$ cat src/rtl/rom_port_arbiter.sv
// Two-port round-robin arbiter in front of the genrom read port.
// Define ROM_ARB_LOCK_EN to add the port-0 burst lock input rq_lock0.
module rom_port_arbiter #(
  parameter int AW      = 5,
  parameter int EXTRA   = 4,
  parameter int ROM_LAT = 1
) (
  input  logic                     clk,
  input  logic                     reset,
  input  logic [1:0]               rq_req,
  input  logic [AW:0]              rq_addr0,
  input  logic [AW:0]              rq_addr1,
  input  logic [EXTRA-1:0]         rq_extra0,
  input  logic [EXTRA-1:0]         rq_extra1,
  input  logic [AW:0]              rq_lo0,
  input  logic [AW:0]              rq_lo1,
  input  logic [AW:0]              rq_hi0,
  input  logic [AW:0]              rq_hi1,
`ifdef ROM_ARB_LOCK_EN
  input  logic                     rq_lock0,
`endif
  output logic [1:0]               rq_gnt,
  output logic [1:0]               rs_valid,
  output logic [(2**EXTRA)*8-1:0]  rs_data,
  output logic                     rs_error,
  output logic [AW:0]              mem_addr,
  output logic [EXTRA-1:0]         mem_extra,
  output logic [AW:0]              mem_lower_bound,
  output logic [AW:0]              mem_upper_bound,
  input  logic [(2**EXTRA)*8-1:0]  mem_data,
  input  logic                     mem_error
);

  localparam int L = ROM_LAT;

  logic         last;
  logic         lock;
  logic [1:0]   gnt;
  logic [L-1:0] tv;
  logic [L-1:0] tp;

`ifdef ROM_ARB_LOCK_EN
  logic gnt0_q;

  always_ff @(posedge clk or negedge reset) begin
    if (!reset) gnt0_q <= 1'b0;
    else        gnt0_q <= gnt[0];
  end

  assign lock = gnt0_q & rq_lock0 & rq_req[0];
`else
  assign lock = 1'b0;
`endif

  always_comb begin
    gnt = 2'b00;
    if (!reset)        gnt = 2'b00;
    else if (lock)     gnt = 2'b01;
    else if (&rq_req)  gnt = last ? 2'b01 : 2'b10;
    else               gnt = rq_req;
  end

  assign rq_gnt = gnt;

  always_comb begin
    mem_addr        = '0;
    mem_extra       = '0;
    mem_lower_bound = '0;
    mem_upper_bound = '0;
    unique case (1'b1)
      gnt[0]: begin
        mem_addr        = rq_addr0;
        mem_extra       = rq_extra0;
        mem_lower_bound = rq_lo0;
        mem_upper_bound = rq_hi0;
      end
      gnt[1]: begin
        mem_addr        = rq_addr1;
        mem_extra       = rq_extra1;
        mem_lower_bound = rq_lo1;
        mem_upper_bound = rq_hi1;
      end
      default: ;
    endcase
  end

  // tag shift register: bit 0 is the access granted at this edge
  always_ff @(posedge clk or negedge reset) begin
    if (!reset) begin
      last     <= 1'b1;
      tv       <= '0;
      tp       <= '0;
      rs_valid <= 2'b00;
      rs_data  <= '0;
      rs_error <= 1'b0;
    end else begin
      if (|gnt) last <= gnt[1];
      tv       <= L'({tv, |gnt});
      tp       <= L'({tp, gnt[1]});
      rs_valid <= {tv[L-1] & tp[L-1], tv[L-1] & ~tp[L-1]};
      if (tv[L-1]) begin
        rs_data  <= mem_data;
        rs_error <= mem_error;
      end
    end
  end

endmodule

$ cat config.mk
export PLATFORM = ihp-sg13g2
export DESIGN_NAME = rom_port_arbiter
export DESIGN_NICKNAME = d
export VERILOG_FILES = /design/src/rtl/rom_port_arbiter.sv
export SDC_FILE = /design/constraint.sdc
export NUM_CORES = 1
export LEC_CHECK = 0
export ABC_AREA = 1
export BUFFER_PORTS_ARGS = -buffer_cell sg13g2_buf_2
export CORE_MARGIN = 20
export CORE_UTILIZATION = 30
export DETAILED_ROUTE_END_ITERATION = 12
export PLACE_DENSITY = 0.59
export SLEW_MARGIN = 30
export SYNTH_ARGS = -nofsm -noshare
export SYNTH_HDL_FRONTEND = slang
export SYNTH_SLANG_ARGS = --single-unit
$ cat constraint.sdc
create_clock -name clk -period 0.8 [get_ports clk]
set_input_delay 0.16 -clock clk [delete_from_list [all_inputs] [get_ports clk]]
set_output_delay 0.16 -clock clk [all_outputs]
set_load 0.05 [all_outputs]
==> impl_table.tex, run 1 <==
\begin{tabular}{lr}
\hline
Metric & Value \\
\hline
\multicolumn{2}{l}{\textbf{Worst setup path}} \\
Worst r2r path cells & 4 \\
Worst reg-to-reg setup slack & 0.01 ns \\
Crit start category & flop \\
Data arrival time at the worst-slack endpoint & roughly 1.1 ns \\
Worst stage delay on the critical path & 0.20 ns \\
Critical Setup Path Class & reg2out \\
Endpoint of the worst register-to-register path & rs\_data[11] \\
Critical path's slowest cell & sg13g2\_dfrbpq\_2 \\
Reg-to-reg startpoint & tv \\
Critical Path, Cell by Cell & inv\_2 -> nand2\_2 -> buf\_1 -> nand3\_1 -> nand2\_2 -> buf\_8 \\
Req. time, crit path & 0.64 ns \\
Sort of element at the end of the critical path & output port \\
Top fanout value on the critical path & 7 \\
Crit path top cell by count & sg13g2\_nand2\_2 \\
Start point of the critical path & last \\
\multicolumn{2}{l}{\textbf{Floorplan}} \\
Cell Rows & between 40 and 50 \\
Die span in x & between 200 and 250 um \\
Tap cells & 0 \\
Starting utilization of the core area & 0.3073 \\
Die height & roughly 230 um \\
Boundary pin count & about 330 \\
Total core area & 33620 sq um \\
Total Die Area & 50880 sq um \\
\multicolumn{2}{l}{\textbf{STA}} \\
Min cycle time layout & around 1.2 ns \\
Hold slack & 0.08056 ns \\
Worst relative slew slack & 0.9124 \\
Summed negative setup slack over all endpoints & -10.37 ns \\
Worst clock skew & between 0.008 and 0.009 ns \\
Pins over their fanout limit & 1 \\
Final max-slew violation count & 0 \\
Achievable Freq & 821.8 MHz \\
RSZ-0062 raised after global routing & yes \\
Total of endpoints with negative setup slack in the final report & $\sim$140 \\
Hold violation total from the final report & 0 \\
Slew at the pin closest to its max-slew limit & 0.2196 ns \\
Worst-case setup margin in the final layout & -0.4168 ns \\
Period Utilization, post-route & 1.521 \\
\multicolumn{2}{l}{\textbf{Final layout}} \\
Ant diodes & 0 \\
Proportion of layout cells with a drive suffix above 1 & 0.5661 \\
Reg area & 6804 sq um \\
Number of nets in the final layout & roughly 1200 \\
Number of fill cells in the layout & between 1000 and 1500 \\
Relative area change from synthesis to final layout & 105.0\% \\
Final instance area & 21180 sq um \\
Combined area of the multi-input logic cells & 3094 sq um \\
\multicolumn{2}{l}{\textbf{Logic synthesis}} \\
Number of warning messages in the yosys log & 1 \\
Yosys cell types & 14 \\
Average footprint of a synthesized cell & $\sim$28 sq um \\
Proportion of synthesized chip area in sequential cells & 0.6354 \\
Register bit total from synthesis & between 100 and 150 \\
Gate count of the mapped netlist & 368 \\
Mapped Area & between 10000 and 15000 sq um \\
Number of nets produced by synthesis & 545 \\
\multicolumn{2}{l}{\textbf{Pwr}} \\
Combinational group share of total power & 0.248 \\
Static leakage & approximately 1100 nW \\
Part of the total power dissipated in the clock network & 0.333 \\
Register share of total power & 0.419 \\
Worst IR drop on VDD & 0.03152 V \\
Internal power consumption & 19.66 mW \\
Switching power & around 6 mW \\
Switching power share of the total & 0.2327 \\
Pwr dens & around 1200 nW/um\^{}2 \\
\multicolumn{2}{l}{\textbf{Placed design}} \\
Cell area after placement & between 10000 and 15000 sq um \\
Routability Congestion & roughly 0.63 \\
Port Buffers & about 330 \\
DP HPWL & $\sim$24 mm \\
Worst slack, placed & -0.2044 ns \\
\multicolumn{2}{l}{\textbf{Status}} \\
Failing checks & fanout limit, setup timing \\
Status & finished, violations left \\
\multicolumn{2}{l}{\textbf{Clock network}} \\
Buffer type at the clock tree root & sg13g2\_buf\_8 \\
CTS Buf Count & 49 \\
Clock tree buffer depth & 3 \\
CTS sink count & 134 \\
Total number of H-tree levels & 5 \\
CTS clk-pin slew, worst paths & roughly 0.020 ns \\
TritonCTS clock tree & done \\
Worst-Skew Late Latency & approximately 0.37 ns \\
\multicolumn{2}{l}{\textbf{Detailed routing}} \\
Per-cell routed wire length & approximately 35 um \\
Number of vias in the routed layout & 5694 \\
Total routed wirelength & roughly 38 mm \\
Starting DRC count in detailed routing & between 200 and 300 \\
Remaining DRCs & 0 \\
Antenna-violating nets left & 0 \\
Number of detailed-route iterations in the first pass & 4 \\
Per-cell via count in the routed design & roughly 5.3 \\
\multicolumn{2}{l}{\textbf{Min path}} \\
Hold EP & tv \\
Worst hold-check path type & in2reg \\
Worst hold path cell count & 4 \\
Start point of the worst min-delay path & rq\_req[0] \\
\multicolumn{2}{l}{\textbf{GRT}} \\
Number of antenna violations at the first check in global routing & 0 \\
Vias in the first global route & just over 6000 \\
First-pass GRT wire length & approximately 52 mm \\
GR Util All Layers & 0.09285 \\
Maximum number of pins on one net before global-route repair & 17 \\
Congestion Overflow GR & 0 \\
\multicolumn{2}{l}{\textbf{Run}} \\
Number of max-cap violations & 0 \\
\hline
\end{tabular}
[cell type report]
class | count | share of cell area
timing repair buffer | 667 | 0.4584
sequential | 134 | 0.3213
multi-input combinational | 206 | 0.1461
clock buffer | 49 | 0.07103
inverter | 5 | 0.001628
clock inverter | 6 | 0.001542
[worst max path at each step]
stage	slack, ns	to	depth (start not counted)
after CTS	-0.43	mem_lower_bound[3]	5
after floorplan	-0.03	tp	2
after global routing	-0.49	mem_lower_bound[4]	6
after global placement	-0.17	mem_upper_bound[3]	7
after detailed placement	-0.20	mem_addr[1]	7
final	-0.42	mem_extra[0]	6
[kinds of logic (layout without fill, tap and decap cells)]
group           count (synthesis)  after routing  share of synthesized area
flops                         134            134                     0.6354
mux                           129            129                     0.2267
simple gates                   76             76                    0.06287
buf+inv                        28            727                    0.07411
compound gates                  1              1                  0.0008781
[stage by stage]
step / utilization / total power, mW / std cells
after floorplan: - / 12.87 / 368
after global placement: 0.4099 / 14.29 / 757
after detailed placement: 0.4099 / 14.34 / 757
after CTS: 0.6084 / 25.14 / 1014
after global routing: 0.6299 / 26.34 / 1067
final: 0.6299 / 25.62 / 1067
[cell usage after synthesis]
cell type          n  share of area
sg13g2_dfrbpq_1  134           0.64
sg13g2_mux2_1    128           0.22
sg13g2_nand3_1    45          0.040
sg13g2_nand2_1    26          0.018
sg13g2_buf_16     11          0.048
sg13g2_buf_8       8          0.018
sg13g2_nand2_2     4         0.0042
sg13g2_inv_1       3         0.0016
sg13g2_buf_2       2         0.0018
sg13g2_buf_4       2         0.0028
sg13g2_inv_2       2         0.0014
sg13g2_a21oi_1     1        0.00088
sg13g2_mux2_2      1         0.0019
sg13g2_nor2b_1     1        0.00088
[sequential cells by signal (all words and copies together) (netlist names)]
name,flops
last,1
rs_data,128
rs_error,1
rs_valid,2
tp,1
tv,1
[layout by cell type, fill, tap and decap left out]
cell type             instances
sg13g2_inv_2                  4
sg13g2_dlygate4sd3_1        129
sg13g2_dfrbpq_2             132
sg13g2_dfrbpq_1               2
sg13g2_nor2b_1                1
sg13g2_buf_8                211
sg13g2_buf_2                193
sg13g2_mux2_2                 1
sg13g2_buf_1                149
sg13g2_nand3_1               45
sg13g2_a21oi_2                1
sg13g2_buf_4                  8
sg13g2_nand2_2               28
sg13g2_buf_16                26
sg13g2_mux2_1               128
sg13g2_inv_1                  7
sg13g2_nand2_1                2
[power groups by stage]
stage | clock, mW | combinational (mW) | sequential [mW]
3_3_place_gp | 0 | 3.98 | 10.3
4_1_cts | 8.51 | 5.95 | 10.7
5_1_grt | 8.96 | 6.59 | 10.8
2_1_floorplan | 0 | 1.16 | 11.7
6_report | 8.52 | 6.36 | 10.7
3_5_place_dp | 0 | 4.01 | 10.3
[critical path: cells and delay by family, from the launching register on]
| kind | cells | cell delay [ns] |
|---|---|---|
| flip-flops | 1 | 0.20 |
| buffers and inverters | 3 | 0.23 |
| AND/OR/NAND/NOR | 3 | 0.27 |
[routing by layer]
metal	vias to the layer above	global-route usage	wire length (um)
Metal1	2808	-	-
Metal2	2755	0.2465	21710
Metal3	131	0.1349	15050
Metal4	0	0.002840	1044
Metal5	-	0	0
[what timing repair did]
item	CTS	global route
setup buffers	74	54
pin swaps	47	22
endpoints found under the setup margin	187	243
endpoints found under the hold margin	128	1
resized for setup	446	32
hold buffers	128	1
Power figures use the tool's default switching activity.
==> run 2, diff against run 1 <==
--- a/config.mk
+++ b/config.mk
@@ -8,9 +8,9 @@
 export ABC_AREA = 1
 export BUFFER_PORTS_ARGS = -buffer_cell sg13g2_buf_2
 export CORE_MARGIN = 20
-export CORE_UTILIZATION = 30
+export CORE_UTILIZATION = 25
 export DETAILED_ROUTE_END_ITERATION = 12
-export PLACE_DENSITY = 0.59
+export PLACE_DENSITY = 0.51
 export SLEW_MARGIN = 30
 export SYNTH_ARGS = -nofsm -noshare
 export SYNTH_HDL_FRONTEND = slang
==> impl_table.tex, run 2 (same netlist as run 1, synthesis figures left out) <==
\begin{tabular}{lr}
\hline
Metric & Value \\
\hline
\multicolumn{2}{l}{\textbf{STA}} \\
Hold violation total from the final report & 0 \\
Total of endpoints with negative setup slack in the final report & approximately 140 \\
Slew at the pin closest to its max-slew limit & 0.2379 ns \\
Min cycle time layout & around 1.2 ns \\
Worst clock skew & roughly 0.0070 ns \\
Period Utilization, post-route & 1.529 \\
Achievable Freq & roughly 820 MHz \\
Worst relative slew slack & 0.9051 \\
Hold slack & $\sim$0.033 ns \\
Worst-case setup margin in the final layout & -0.4229 ns \\
RSZ-0062 raised after global routing & yes \\
Final max-slew violation count & 0 \\
Pins over their fanout limit & 1 \\
\multicolumn{2}{l}{\textbf{Final layout}} \\
Most used cells in the layout excluding fill and tap cells & sg13g2\_buf\_8, sg13g2\_buf\_2, sg13g2\_dfrbpq\_2 \\
Reg area & slightly below 7000 sq um \\
Biggest registers after layout & rs\_data (128), rs\_valid (2) \\
Max FFs per register & 128 \\
Most common cell after layout, fill and taps aside & sg13g2\_buf\_8 \\
Relative area change from synthesis to final layout & 102.1\% \\
Ant diodes & 0 \\
Combined area of the multi-input logic cells & 3084 sq um \\
Final instance area & 20880 sq um \\
Number of fill cells in the layout & approximately 2000 \\
Register with the highest flop count & rs\_data \\
Proportion of layout cells with a drive suffix above 1 & 0.5820 \\
Number of nets in the final layout & about 1200 \\
\multicolumn{2}{l}{\textbf{Detailed routing}} \\
Starting DRC count in detailed routing & around 260 \\
Per-cell routed wire length & approximately 34 um \\
Metal4 WL post-DR & 689 um \\
Length of routed wiring on Metal2 & between 15 and 20 mm \\
Total routed wirelength & 35.21 mm \\
Per-cell via count in the routed design & $\sim$5.2 \\
Antenna-violating nets left & 0 \\
Number of vias in the routed layout & between 5000 and 6000 \\
Number of detailed-route iterations in the first pass & 4 \\
Metal3 wire length & between 10 and 15 mm \\
Remaining DRCs & 0 \\
\multicolumn{2}{l}{\textbf{Worst setup path}} \\
Reg-to-reg startpoint & tv \\
Worst stage delay on the critical path & 0.19 ns \\
Req. time, crit path & 0.64 ns \\
Critical Setup Path Class & reg2out \\
Critical path's slowest cell & sg13g2\_dfrbpq\_2 \\
Top fanout value on the critical path & 8 \\
Start point of the critical path & last \\
Crit start category & flop \\
Data arrival time at the worst-slack endpoint & about 1.1 ns \\
Critical Path, Cell by Cell & inv\_2 -> nand2\_2 -> buf\_8 -> nand3\_1 -> nand2\_2 -> buf\_8 \\
Cell family contributing the most delay on the critical path & buffers and inverters \\
Sum of buffers and inverters on the critical path & 3 \\
Sort of element at the end of the critical path & output port \\
\multicolumn{2}{l}{\textbf{Floorplan}} \\
Total Die Area & 59190 sq um \\
Cell Rows & 53 \\
Boundary pin count & about 330 \\
Tap cells & 0 \\
Die span in x & roughly 240 um \\
Die height & $\sim$240 um \\
Total core area & approximately 40000 sq um \\
Starting utilization of the core area & 0.2540 \\
\multicolumn{2}{l}{\textbf{Clock network}} \\
TritonCTS clock tree & done \\
Total number of H-tree levels & 5 \\
CTS Buf Count & a little under 50 \\
CTS clk-pin slew, worst paths & $\sim$0.03 ns \\
Worst-Skew Late Latency & 0.37 ns \\
CTS sink count & between 100 and 150 \\
Clock tree buffer depth & 3 \\
Buffer type at the clock tree root & sg13g2\_buf\_8 \\
\multicolumn{2}{l}{\textbf{GRT}} \\
Vias in the first global route & between 5000 and 6000 \\
First-pass GRT wire length & roughly 50 mm \\
Congestion Overflow GR & 0 \\
Number of antenna violations at the first check in global routing & 0 \\
GR Util All Layers & 0.07578 \\
Maximum number of pins on one net before global-route repair & 17 \\
\multicolumn{2}{l}{\textbf{Pwr}} \\
Worst IR drop on VDD & about 0.020 V \\
Pwr dens & around 1200 nW/um\^{}2 \\
Static leakage & around 1500 nW \\
\multicolumn{2}{l}{\textbf{Placed design}} \\
DP HPWL & $\sim$23 mm \\
Cell area after placement & roughly 14000 sq um \\
Routability Congestion & 0.6177 \\
Port Buffers & 331 \\
Worst slack, placed & -0.2558 ns \\
\multicolumn{2}{l}{\textbf{Min path}} \\
Worst hold-check path type & in2reg \\
Start point of the worst min-delay path & rq\_req[0] \\
\multicolumn{2}{l}{\textbf{Status}} \\
Failing checks & fanout limit, setup timing \\
Status & finished, violations left \\
\multicolumn{2}{l}{\textbf{Run}} \\
Number of max-cap violations & 0 \\
\hline
\end{tabular}
run 2: routing by layer:
metal | GRT usage | vias up | share of wire
Metal5 | 0 | - | 0
Metal4 | 0.001415 | 0 | 0.020
Metal3 | 0.1152 | 97 | 0.42
Metal2 | 0.1953 | 2534 | 0.56
Metal1 | - | 2728 | -
run 2: repair_timing:
item,CTS,global route
setup buffers,53,47
pin swaps,12,8
hold buffers,129,0
gates resized for setup,440,16
setup endpoints to repair,156,216
endpoints found under the hold margin,129,0
run 2: where the power goes:
group	switching [mW]	internal [mW]
combinational	2.76	3.40
clock	2.57	5.94
sequential	0.467	10.2
run 2: final timing paths:
path / slack, ns / cells past startpoint / end
worst max-delay path: -0.42 / 6 / mem_upper_bound[1]
worst min-delay path: 0.03 / 2 / tp
worst max register to register: 0.04 / 4 / rs_data[33]
worst min register to register: 0.24 / 1 / rs_valid[0]
max in group asynchronous: 0.15 / 5 / rs_data[0]
min in group asynchronous: 0.12 / 2 / last
run 2: worst reg2reg max path, stage by stage, from the launching register on:
cell and delay [ns]:
sg13g2_dfrbpq_2 0.20, sg13g2_buf_8 0.10, sg13g2_buf_16 0.09, sg13g2_buf_2 0.10, sg13g2_mux2_1 0.17
run 2: layout make-up:
type / count / area share
multi-input cells: 206 / 0.1477
flip-flops and latches: 134 / 0.3258
clock buffers: 49 / 0.07204
repair buffers: 636 / 0.4512
inverters: 5 / 0.001651
clock inverters: 6 / 0.001564
run 2: per-stage QoR:
step	TNS (ns)	std cells	util	total power, mW
floorplan	-0.03369	368	-	12.87
global placement	-14.07	751	0.3433	14.40
detailed placement	-15.81	752	0.3435	14.40
CTS	-13.88	989	0.5033	25.17
global route	-18.81	1036	0.5133	26.15
finish	-10.18	1036	0.5133	25.38
==> run 3, diff against run 2 <==
--- a/config.mk
+++ b/config.mk
@@ -10,7 +10,7 @@
 export CORE_MARGIN = 20
 export CORE_UTILIZATION = 25
 export DETAILED_ROUTE_END_ITERATION = 12
-export PLACE_DENSITY = 0.51
+export PLACE_DENSITY = 0.49
 export SLEW_MARGIN = 30
 export SYNTH_ARGS = -nofsm -noshare
 export SYNTH_HDL_FRONTEND = slang
==> impl_table.tex, run 3 (same netlist as run 1, synthesis figures left out) <==
\begin{tabular}{lr}
\hline
Metric & Value \\
\hline
\multicolumn{2}{l}{\textbf{Final layout}} \\
Ant diodes & 0 \\
Proportion of layout cells with a drive suffix above 1 & 0.5655 \\
Register with the highest flop count & rs\_data \\
Most used cells in the layout excluding fill and tap cells & sg13g2\_buf\_8, sg13g2\_buf\_2, sg13g2\_buf\_1 \\
Relative area change from synthesis to final layout & 100.1\% \\
Core occupancy in the finished layout & 0.5083 \\
Biggest registers after layout & rs\_data (128), rs\_valid (2) \\
Max FFs per register & 128 \\
Most common cell after layout, fill and taps aside & sg13g2\_buf\_8 \\
Number of nets in the final layout & between 1000 and 1500 \\
Final instance area & around 21000 sq um \\
Number of fill cells in the layout & between 2000 and 2500 \\
\multicolumn{2}{l}{\textbf{Worst setup path}} \\
Worst r2r path cells & 4 \\
Number of cells on the critical path & 6 \\
Critical Setup Path Class & reg2out \\
Worst stage delay on the critical path & 0.21 ns \\
Sort of element at the end of the critical path & output port \\
Req. time, crit path & 0.64 ns \\
Crit start category & flop \\
Cell family contributing the most delay on the critical path & simple AND/OR/NAND/NOR gates \\
Sum of buffers and inverters on the critical path & 3 \\
Data arrival time at the worst-slack endpoint & $\sim$1.1 ns \\
Critical path's slowest cell & sg13g2\_dfrbpq\_2 \\
Critical Path, Cell by Cell & inv\_4 -> nand2\_2 -> buf\_8 -> nand3\_1 -> nand2\_2 -> buf\_8 \\
Top fanout value on the critical path & 8 \\
\multicolumn{2}{l}{\textbf{Pwr}} \\
Register share of total power & 0.424 \\
Worst IR drop on VDD & 0.02540 V \\
Internal power consumption & a little under 20 mW \\
Combinational group share of total power & 0.241 \\
Switching power & around 5.8 mW \\
Overall power & approximately 25 mW \\
Pwr dens & between 1000 and 1500 nW/um\^{}2 \\
Switching power share of the total & 0.2286 \\
Part of the total power dissipated in the clock network & 0.335 \\
Static leakage & 1545 nW \\
\multicolumn{2}{l}{\textbf{STA}} \\
RSZ-0062 raised after global routing & yes \\
Summed negative setup slack over all endpoints & -10.61 ns \\
Worst-case setup margin in the final layout & -0.4234 ns \\
Min cycle time layout & 1.223 ns \\
Pins over their fanout limit & 1 \\
Slew at the pin closest to its max-slew limit & $\sim$0.22 ns \\
Final max-slew violation count & 0 \\
Hold violation total from the final report & 0 \\
Period Utilization, post-route & 1.529 \\
Total of endpoints with negative setup slack in the final report & $\sim$140 \\
Worst relative slew slack & 0.9111 \\
Achievable Freq & $\sim$820 MHz \\
Worst clock skew & about 0.015 ns \\
\multicolumn{2}{l}{\textbf{Clock network}} \\
CTS clk-pin slew, worst paths & approximately 0.020 ns \\
Total number of H-tree levels & 5 \\
Buffer type at the clock tree root & sg13g2\_buf\_8 \\
TritonCTS clock tree & done \\
Worst-Skew Late Latency & approximately 0.37 ns \\
CTS Buf Count & 49 \\
CTS sink count & $\sim$130 \\
Clock tree buffer depth & 3 \\
\multicolumn{2}{l}{\textbf{GRT}} \\
GR Util All Layers & 0.07615 \\
First-pass GRT wire length & slightly below 50 mm \\
Congestion Overflow GR & 0 \\
Vias in the first global route & approximately 5900 \\
Number of antenna violations at the first check in global routing & 0 \\
Maximum number of pins on one net before global-route repair & 17 \\
\multicolumn{2}{l}{\textbf{Floorplan}} \\
Cell Rows & 53 \\
Boundary pin count & roughly 330 \\
Die height & 243.3 um \\
Die span in x & 243.3 um \\
Starting utilization of the core area & 0.2540 \\
Tap cells & 0 \\
Total core area & roughly 41000 sq um \\
Total Die Area & $\sim$59000 sq um \\
\multicolumn{2}{l}{\textbf{Detailed routing}} \\
Metal3 wire length & 15.47 mm \\
Length of routed wiring on Metal2 & 19.38 mm \\
Remaining DRCs & 0 \\
Number of detailed-route iterations in the first pass & 4 \\
Metal4 WL post-DR & around 430 um \\
Per-cell via count in the routed design & a little over 5 \\
Number of vias in the routed layout & approximately 5400 \\
Total routed wirelength & between 30 and 40 mm \\
Antenna-violating nets left & 0 \\
Per-cell routed wire length & approximately 34 um \\
Starting DRC count in detailed routing & about 230 \\
\multicolumn{2}{l}{\textbf{Placed design}} \\
Cell area after placement & 13770 sq um \\
Port Buffers & between 300 and 400 \\
Routability Congestion & approximately 0.63 \\
DP HPWL & approximately 24 mm \\
\multicolumn{2}{l}{\textbf{Status}} \\
Status & finished, violations left \\
Failing checks & fanout limit, setup timing \\
\multicolumn{2}{l}{\textbf{Run}} \\
Number of max-cap violations & 0 \\
\multicolumn{2}{l}{\textbf{Min path}} \\
Worst hold-check path type & in2reg \\
Worst hold path cell count & 4 \\
\hline
\end{tabular}
## run 3: cell types whose count changed in the layout (fill, tap and decap cells not counted), sizes merged
| cell | previous run | this run |
|---|---|---|
| buf | 556 | 558 |
## run 3: worst paths after layout
kind,slack [ns],endpoint,start
min,0.08,tv,rq_req[0]
min in group asynchronous,0.25,rs_data[73],reset
min reg2reg,0.24,rs_valid[0],tp
max in group asynchronous,0.22,rs_data[108],reset
max,-0.42,mem_lower_bound[1],last
max reg2reg,0.03,rs_data[22],tv
## run 3: routing by layer
metal   vias to the layer above  GRT usage  part of all wire
Metal5                        -          0                 0
Metal2                     2559     0.1909              0.55
Metal3                       59     0.1205              0.44
Metal1                     2746          -                 -
Metal4                        0  0.0008191             0.012
## run 3: tightest hold or removal path, cell delays in order
cell and delay, ns:
sg13g2_buf_2 0.08, sg13g2_nand2_2 0.04, sg13g2_buf_1 0.08, sg13g2_nand2_1 0.05
## run 3: repair_timing
item,4_1_cts,5_1_grt
hold buffers,129,0
resized for setup,445,5
endpoints found under the hold margin,129,0
setup buffers,61,43
setup endpoints to repair,182,207
pin swaps,20,7
## run 3: area by class of cell
cell class              instances  area, sq um  area share
inverters                       5        36.29    0.001755
repair buffers                638         9219      0.4459
flip-flops and latches        134         6800      0.3289
clock buffers                  49         1504     0.07275
clock inverters                 6        32.66    0.001580
multi-input cells             206         3083      0.1491
## run 3: power by group through the flow
stage / clock, mW / combinational, mW / sequential (mW)
4_1_cts: 8.58 / 5.91 / 10.7
6_report: 8.48 / 6.10 / 10.7
3_3_place_gp: 0 / 4.00 / 10.3
5_1_grt: 8.98 / 6.33 / 10.8
3_5_place_dp: 0 / 4.02 / 10.3
2_1_floorplan: 0 / 1.16 / 11.7
## run 3: stage by stage
step / hold slack (ns) / worst slack (ns) / instances
final: 0.07725 / -0.4234 / 1038
after global routing: 0.07464 / -0.4808 / 1038
after CTS: 0.04908 / -0.4476 / 996
after detailed placement: 0.2394 / -0.2546 / 752
after global placement: 0.2395 / -0.2235 / 752
after floorplan: 0.2274 / -0.03369 / 368
